[config.mk]
export PLATFORM = ihp-sg13g2
export DESIGN_NAME = alu
export DESIGN_NICKNAME = d
export VERILOG_FILES = /design/src/rtl/alu_pkg.sv /design/src/rtl/alu_register_file.sv /design/src/rtl/alu.sv
export SDC_FILE = /design/constraint.sdc
export NUM_CORES = 1
export LEC_CHECK = 0
export BUFFER_PORTS_ARGS = -buffer_cell sg13g2_buf_4
export CAP_MARGIN = 20
export CORE_ASPECT_RATIO = 0.5
export CORE_MARGIN = 24
export CORE_UTILIZATION = 40
export DETAILED_ROUTE_END_ITERATION = 10
export SYNTH_ARGS = -nofsm -noshare
export SYNTH_HDL_FRONTEND = slang
export SYNTH_SLANG_ARGS = --single-unit
export TNS_END_PERCENT = 1
[constraint.sdc]
create_clock -name i_clk -period 2 [get_ports i_clk]
set_input_delay 0 -clock i_clk [delete_from_list [all_inputs] [get_ports i_clk]]
set_output_delay 0 -clock i_clk [all_outputs]
set_load 0.005 [all_outputs]
[src/rtl/alu_pkg.sv]
// Shared definitions for the accumulator ALU: the operation encoding and the datapath sizes.
package pkg;

   localparam int DATA_W   = 8;
   localparam int NUM_REGS = 3;

   // All 16 encodings are legal, so incrementing past LOAD wraps back to ADD.
   typedef enum logic [3:0] {
      ADD  = 4'd0,
      SUB  = 4'd1,
      AND  = 4'd2,
      OR   = 4'd3,
      XOR  = 4'd4,
      NOT  = 4'd5,
      NAND = 4'd6,
      NOR  = 4'd7,
      XNOR = 4'd8,
      SHL  = 4'd9,
      SHR  = 4'd10,
      ROL  = 4'd11,
      ROR  = 4'd12,
      INC  = 4'd13,
      DEC  = 4'd14,
      LOAD = 4'd15
   } operation;

endpackage

[src/rtl/alu_register_file.sv]
// Three operand holding registers, each loaded from the data bus, plus the operand B select mux.
import pkg::*;

module alu_register_file (
   input  logic              i_clk,
   input  logic              i_rst,
   input  logic [DATA_W-1:0] i_data,
   input  logic [2:0]        i_ce,
   input  logic [3:0]        i_mux_addr,
   output logic [DATA_W-1:0] o_operand_b
);

   logic [DATA_W-1:0] r_regs [NUM_REGS];

   genvar gi;
   generate
      for (gi = 0; gi < NUM_REGS; gi++) begin : g_reg
         always_ff @(posedge i_clk) begin
            if (i_rst)
               r_regs[gi] <= '0;
            else if (i_ce[gi])
               r_regs[gi] <= i_data;
         end
      end
   endgenerate

   // Reads see the pre-edge register value; a same-cycle write is not bypassed.
   always_comb begin
      o_operand_b = '0;
      case (i_mux_addr)
         4'd0:    o_operand_b = i_data;
         4'd1:    o_operand_b = r_regs[0];
         4'd2:    o_operand_b = r_regs[1];
         4'd3:    o_operand_b = r_regs[2];
         4'd4:    o_operand_b = 8'h01;
         default: o_operand_b = '0;
      endcase
   end

endmodule

[src/rtl/alu.sv]
// 8-bit accumulator ALU: combines ACC with the selected operand each enabled cycle and writes back to ACC.
import pkg::*;

module alu (
   input  logic              i_clk,
   input  logic              i_rst,
   input  operation          i_operation_code,
   input  logic              i_acumulator_ce,
   input  logic [DATA_W-1:0] i_register_file,
   input  logic [2:0]        i_register_file_ce,
   input  logic [3:0]        i_register_file_mux_addr,
   output logic [DATA_W-1:0] o_acumulator
);

   logic [DATA_W-1:0] r_acc;
   logic [DATA_W-1:0] w_b;
   logic [DATA_W-1:0] w_result;

   alu_register_file u_register_file (
      .i_clk       (i_clk),
      .i_rst       (i_rst),
      .i_data      (i_register_file),
      .i_ce        (i_register_file_ce),
      .i_mux_addr  (i_register_file_mux_addr),
      .o_operand_b (w_b)
   );

   // Arithmetic wraps modulo 256; carries and borrows are simply dropped.
   always_comb begin
      w_result = r_acc;
      case (i_operation_code)
         ADD:  w_result = r_acc + w_b;
         SUB:  w_result = r_acc - w_b;
         AND:  w_result = r_acc & w_b;
         OR:   w_result = r_acc | w_b;
         XOR:  w_result = r_acc ^ w_b;
         NOT:  w_result = ~r_acc;
         NAND: w_result = ~(r_acc & w_b);
         NOR:  w_result = ~(r_acc | w_b);
         XNOR: w_result = ~(r_acc ^ w_b);
         SHL:  w_result = {r_acc[6:0], 1'b0};
         SHR:  w_result = {1'b0, r_acc[7:1]};
         ROL:  w_result = {r_acc[6:0], r_acc[7]};
         ROR:  w_result = {r_acc[0], r_acc[7:1]};
         INC:  w_result = r_acc + 8'd1;
         DEC:  w_result = r_acc - 8'd1;
         LOAD: w_result = w_b;
         default: w_result = r_acc;
      endcase
   end

   always_ff @(posedge i_clk) begin
      if (i_rst)
         r_acc <= '0;
      else if (i_acumulator_ce)
         r_acc <= w_result;
   end

   assign o_acumulator = r_acc;

endmodule

# Yosys cells after proc, flatten, opt, wreduce, memory -nomap -nowiden
# Memories as Yosys holds them, arrays and structs flattened.
# Cells that the tools add are included.
[op_classes]
mux = 16
n_div = 0
n_bitwise = 10
n_mul = 0
n_shift = 0
n_addsub = 4
n_lt_le_gt_ge = 0
eq_ne = 19
reduce_logical = 2
[op_table]
columns = ["op", "n"]
rows = [
  ["$pmux W8 S16", 1],
  ["$pmux W8 S5", 1],
  ["$eq A4 B4 Y1 const B", 8],
  ["$not A8 Y8", 4],
  ["$mux W8", 3],
  ["$eq A4 B3 Y1 const B", 5],
  ["$eq A4 B2 Y1 const B", 4],
  ["$mux W1", 11],
  ["$add A8 B1 Y8 const B", 1],
  ["$add A8 B8 Y8", 1],
  ["$and A8 B8 Y8", 1],
  ["$eq A4 B1 Y1 const B", 2],
  ["$logic_not A4 Y1", 2],
  ["$or A8 B8 Y8", 1],
  ["$sub A8 B1 Y8 const B", 1],
  ["$sub A8 B8 Y8", 1],
  ["$xor A8 B8 Y8", 1],
  ["$or A1 B1 Y1", 3],
]
[totals]
latch_bits = 0
reg_bits = 8
output_inout_bits = 8
mem_bits_rw = 24
romBits = 0
memories = 1
[memory_table]
columns = ["name", "words", "width", "rd", "rd_ports_with_merged_regs", "wr", "line", "text"]
rows = [
  ["u_register_file.r_regs", 3, 8, 3, 0, 3, "alu_register_file.sv:13", "logic [DATA_W-1:0] r_regs [NUM_REGS];"],
]

# Logic depth before layout (Yosys ltp)
[logic_depth]
depth_word = 5
mapped_depth = 15
ltp_nobuf = 11

# By module
# From an unflattened synthesis, not the netlist that was laid out.
[hier_totals]
hier_cells = 450
area_unflattened_um2 = 6050.5
[modules_own_cells]
columns = ["module", "instances", "seq_area_each_um2", "area_each_um2", "cells_per_inst"]
rows = [
  ["alu", 1, 391.9, 3713.6, 322],
  ["alu_register_file", 1, 1175.7, 2336.9, 128],
]

# Worst setup path after synthesis
# Ideal clock, no wire load.
[synth_path]
kind = "flip-flop to flip-flop"
startpoint = "mem u_register_file.r_regs[2][1]"
endpoint = "reg r_acc[7] (netlist: o_acumulator[7])"
required_ns = 1.867
t_arrival_ns = 1.768
path_buffers = 2
setup_ns = 0.133
synth_period_minus_slack_ns = 1.901
path_stages_with_launch = 14
slack_ns = 0.099
path_cell_list = "dfrbpq_1 > mux4_1 > and2_1 > buf_2 > nor3_1 > mux2_1 > o21ai_1 > nand3_1 > a21oi_1 > a221oi_1 > or3_1 > buf_4 > a221oi_1 > nand4_1"
[synth_rtl]
columns = ["element", "line", "text"]
rows = [
  ["start, declared", "alu_register_file.sv:13", ""],
  ["end signal, assigned", "alu.sv:56", "r_acc <= w_result;"],
  ["end, declared", "alu.sv:15", "logic [DATA_W-1:0] r_acc;"],
]

==> metrics.txt <==
# TYPE chip_impl_metric gauge
chip_impl_metric{name="timing.reg2reg.worst_path_depth",unit=""} 14
chip_impl_metric{name="finalNetCount",unit=""} 571
chip_impl_metric{name="h-tree-depth",unit=""} 3
chip_impl_metric{name="initial_utilization",unit=""} 0.414
chip_impl_info{name="startpoint_of_the_worst_hold_path",value="i_register_file[4]"} 1
chip_impl_metric{name="gp_congestion",unit=""} 0.469
chip_impl_info{name="end_kind",value="flip-flop"} 1
chip_impl_metric{name="final.min_clock_period",unit="ns"} 1.93
chip_impl_metric{name="fillers",unit=""} 878
chip_impl_info{name="type_of_origin_of_the_critical_path",value="flip-flop"} 1
chip_impl_metric{name="timing.hold.ws",unit="ns"} 0.0137
chip_impl_metric{name="core-area",unit="µm²"} 14300
chip_impl_metric{name="synthCells",unit=""} 454
chip_impl_metric{name="report.final.hold_viol_count",unit=""} 0
chip_impl_info{name="rr_startpoint",value="u_register_file.r_regs[1][0]"} 1
chip_impl_metric{name="synth_top_area_share",unit=""} 0.265
chip_impl_metric{name="gr-total-overflow",unit=""} 0
chip_impl_metric{name="wire_per_inst",unit="µm"} 23.0
chip_impl_info{name="synth.largest_area_cell",value="sg13g2_dfrbpq_1"} 1
chip_impl_info{name="r2r_end",value="o_acumulator[5]"} 1
chip_impl_info{name="top_cell_types_by_occurrence_after_synthesis",value="sg13g2_a21oi_1 (53), sg13g2_nand2_1 (53), sg13g2_o21ai_1 (40)"} 1
chip_impl_info{name="status",value="finished, final reports clean"} 1
chip_impl_info{name="root_buffer",value="sg13g2_buf_8"} 1
chip_impl_metric{name="worst_pin_slew",unit="ns"} 0.417
chip_impl_metric{name="critical_path_peak_fanout",unit=""} 6
chip_impl_metric{name="via_count",unit=""} 3303
chip_impl_metric{name="p_total",unit="µW"} 1960
chip_impl_metric{name="drt-pass1-iter-count",unit=""} 4
chip_impl_metric{name="maxSlewHeadroom",unit=""} 0.834
chip_impl_metric{name="multi_input_area",unit="µm²"} 3720
chip_impl_metric{name="power_density",unit="nW/µm²"} 286
chip_impl_metric{name="grt_max_degree",unit=""} 9
chip_impl_metric{name="ys_types",unit=""} 38
chip_impl_metric{name="drt_wl_total",unit="mm"} 12.6
chip_impl_metric{name="clock.fmax",unit="MHz"} 517
chip_impl_info{name="criticalPathCategory",value="reg2reg"} 1
chip_impl_metric{name="maxCapViolations",unit=""} 0
chip_impl_metric{name="fin_tns_setup",unit="ns"} 0
chip_impl_info{name="type_of_the_worst_min_delay_path",value="in2reg"} 1
chip_impl_info{name="post_synth_main_area_contributors",value="sg13g2_dfrbpq_1 (26%), sg13g2_a21oi_1 (8.1%), sg13g2_nand2_1 (6.5%)"} 1
chip_impl_metric{name="critical_path_buf_inv_count",unit=""} 3
chip_impl_metric{name="place.port_buffers",unit=""} 29
chip_impl_info{name="slowest_stage_cell_crit_path",value="sg13g2_xor2_1"} 1
chip_impl_metric{name="fanout_violations",unit=""} 0
chip_impl_metric{name="crit_path_max_incr_delay",unit="ns"} 0.23
chip_impl_metric{name="worst_ep_required_time",unit="ns"} 2.05
chip_impl_metric{name="row_count",unit=""} 22
chip_impl_metric{name="fin_crit_sh",unit=""} 0.966
chip_impl_metric{name="avg_cell_area_syn",unit="µm²"} 13.0
chip_impl_info{name="clock_tree_from_tritoncts",value="done"} 1
chip_impl_metric{name="flow.area_growth_from_synthesis",unit="%"} 15.4
chip_impl_metric{name="seq_area_frac_synth",unit=""} 0.265
chip_impl_metric{name="post-dp-hpwl",unit="mm"} 9.83
chip_impl_metric{name="cp_data_arrival_time",unit="ns"} 1.99
chip_impl_metric{name="die_h",unit="µm"} 134
chip_impl_metric{name="clkSinkCount",unit=""} 32
chip_impl_metric{name="drt-vias-per-instance",unit=""} 6.04
chip_impl_info{name="hold_end",value="u_register_file.r_regs[2][4]"} 1
chip_impl_metric{name="fin_worst_skew",unit="ns"} 0.00736
chip_impl_metric{name="antenna_found_initial",unit=""} 0
chip_impl_metric{name="insertedDiodeCount",unit=""} 0
chip_impl_metric{name="setup_viol",unit=""} 0
chip_impl_metric{name="i_o_pins",unit=""} 30
chip_impl_metric{name="synth.ff_latch_count",unit=""} 32
chip_impl_metric{name="grt_pass1_wl",unit="mm"} 20.1
chip_impl_info{name="timing.critical_path.max_delay_family",value="compound AO/OA/AOI/OAI gates"} 1
chip_impl_metric{name="clk_latency",unit="ns"} 0.17
chip_impl_info{name="dominantRegCellSynth",value="sg13g2_dfrbpq_1"} 1
chip_impl_metric{name="clock_path_buffers",unit=""} 2
chip_impl_metric{name="detail-route-antenna-nets",unit=""} 0
chip_impl_metric{name="post-route-drc-count",unit=""} 0
chip_impl_metric{name="peakVddDrop",unit="mV"} 6.15
chip_impl_info{name="path_common_cell",value="sg13g2_a221oi_1"} 1
chip_impl_metric{name="die_width",unit="µm"} 220
chip_impl_metric{name="well_tap_count",unit=""} 0
chip_impl_metric{name="total_leakage_power",unit="µW"} 0.499
chip_impl_metric{name="hold-path-cell-count",unit=""} 3
chip_impl_metric{name="drt_iter0_drc",unit=""} 200
chip_impl_metric{name="die_area",unit="µm²"} 29500
chip_impl_metric{name="reg2reg_setup_slack",unit="ns"} 0.07
chip_impl_metric{name="layout.area.seq",unit="µm²"} 1570
chip_impl_metric{name="synthesis.area",unit="µm²"} 5920
chip_impl_info{name="unrepaired_setup_endpoints_after_global_routing",value="true"} 1
chip_impl_metric{name="grt_pass1_vias",unit=""} 3240
chip_impl_metric{name="grt_util_all_layers",unit=""} 0.0576
chip_impl_info{name="timing.critical_path.cells",value="nand2b_1 -> a221oi_1 -> buf_2 -> nand3b_1 -> buf_4 -> nor3_2 -> a21o_1 -> a221oi_1 -> buf_1 -> xor2_1 -> nor3_1 -> o21ai_1 -> and4_1 -> nor2_1"} 1
chip_impl_metric{name="number_of_buffers_added_by_the_clock_tree_synthesis_step",unit=""} 9
chip_impl_metric{name="yosysWarnings",unit=""} 1
chip_impl_metric{name="final_layout_size_suffix_gt1_frac",unit=""} 0.106
chip_impl_metric{name="clkTransAtPathRegs",unit="ns"} 0.03
chip_impl_metric{name="timing.final.max_slew_violations",unit=""} 0
## registers in the layout, summed over array words and instances, names as in the netlist
| register | count |
|---|---|
| o_acumulator | 8 |
| u_register_file.r_regs | 24 |
## area by class of cell
class	instances	area share
Multi-Input combinational cell	359	0.544
Sequential cell	32	0.230
Timing Repair Buffer	101	0.149
Tie cell	32	0.0340
Clock buffer	9	0.0311
Inverter	14	0.0117
## metrics by stage
stage,util,setup WS [ns],instances,area (µm²)
5_1_grt,0.478,-0.138,547,6830
2_1_floorplan,-,0.0994,485,6140
6_report,0.478,0.0673,547,6830
3_3_place_gp,0.450,-0.00422,524,6430
3_5_place_dp,0.450,-0.0544,524,6430
4_1_cts,0.474,0.000251,542,6780
## worst reg2reg max path, stage by stage, from the launching register on
cell and delay [ns]:
sg13g2_dfrbpq_1 0.18, sg13g2_nand2b_1 0.06, sg13g2_a221oi_1 0.18, sg13g2_buf_2 0.12
sg13g2_nand3b_1 0.07, sg13g2_buf_4 0.11, sg13g2_nor3_2 0.04, sg13g2_a21o_1 0.12
sg13g2_a221oi_1 0.17, sg13g2_buf_1 0.14, sg13g2_xor2_1 0.23, sg13g2_nor3_1 0.10
sg13g2_o21ai_1 0.10, sg13g2_and4_1 0.16, sg13g2_nor2_1 0.04
## kinds of logic after synthesis
family	share of synthesized area
multiplexers	0.0761
flip-flops	0.265
XOR/XNOR	0.0368
AO/OA/AOI/OAI	0.225
other	0.00123
buffers and inverters	0.108
AND/OR/NAND/NOR	0.288
## worst max path at each step
stage	startpoint	endpoint	slack, ns	depth (start not counted)
floorplan	u_register_file.r_regs[2][1]	o_acumulator[7]	0.1	13
global placement	u_register_file.r_regs[1][1]	o_acumulator[7]	-0.004	12
detailed placement	u_register_file.r_regs[1][1]	o_acumulator[7]	-0.05	12
CTS	u_register_file.r_regs[1][0]	o_acumulator[7]	0.0003	13
global route	u_register_file.r_regs[1][1]	o_acumulator[7]	-0.14	13
finish	u_register_file.r_regs[1][0]	o_acumulator[5]	0.07	14
## report_power, final
group          total [µW]  switching (µW)  internal [µW]
combinational         494             263            231
sequential            943            24.1            919
clock                 519             190            329
## timing repair
action,in CTS,in global routing
pin swaps,4,6
setup buffers,3,5
setup endpoints to repair,1,4
hold buffers,6,0
gates resized for setup,1,4
hold endpoints to repair,8,0
## layout by cell type (no fill, tap or decap), types with 11 or more instances in the layout
master,instances
sg13g2_a21o_1,12
sg13g2_a21oi_1,52
sg13g2_a221oi_1,14
sg13g2_a22oi_1,12
sg13g2_and2_1,14
sg13g2_buf_1,61
sg13g2_buf_4,31
sg13g2_dfrbpq_1,31
sg13g2_inv_1,12
sg13g2_nand2_1,53
sg13g2_nand2b_1,33
sg13g2_nand3_1,11
sg13g2_nor2_1,35
sg13g2_nor3_1,19
sg13g2_o21ai_1,40
sg13g2_tiehi,32
sg13g2_xnor2_1,11
## metal layers
metal / GRT usage / wire, µm / vias to the layer above
Metal5: 0.000355 / 39 / -
Metal4: 0 / 405 / 6
Metal3: 0.0988 / 5910 / 75
Metal2: 0.136 / 6200 / 1458
Metal1: - / - / 1764
Note: power is estimated with default switching activity, not from simulation.
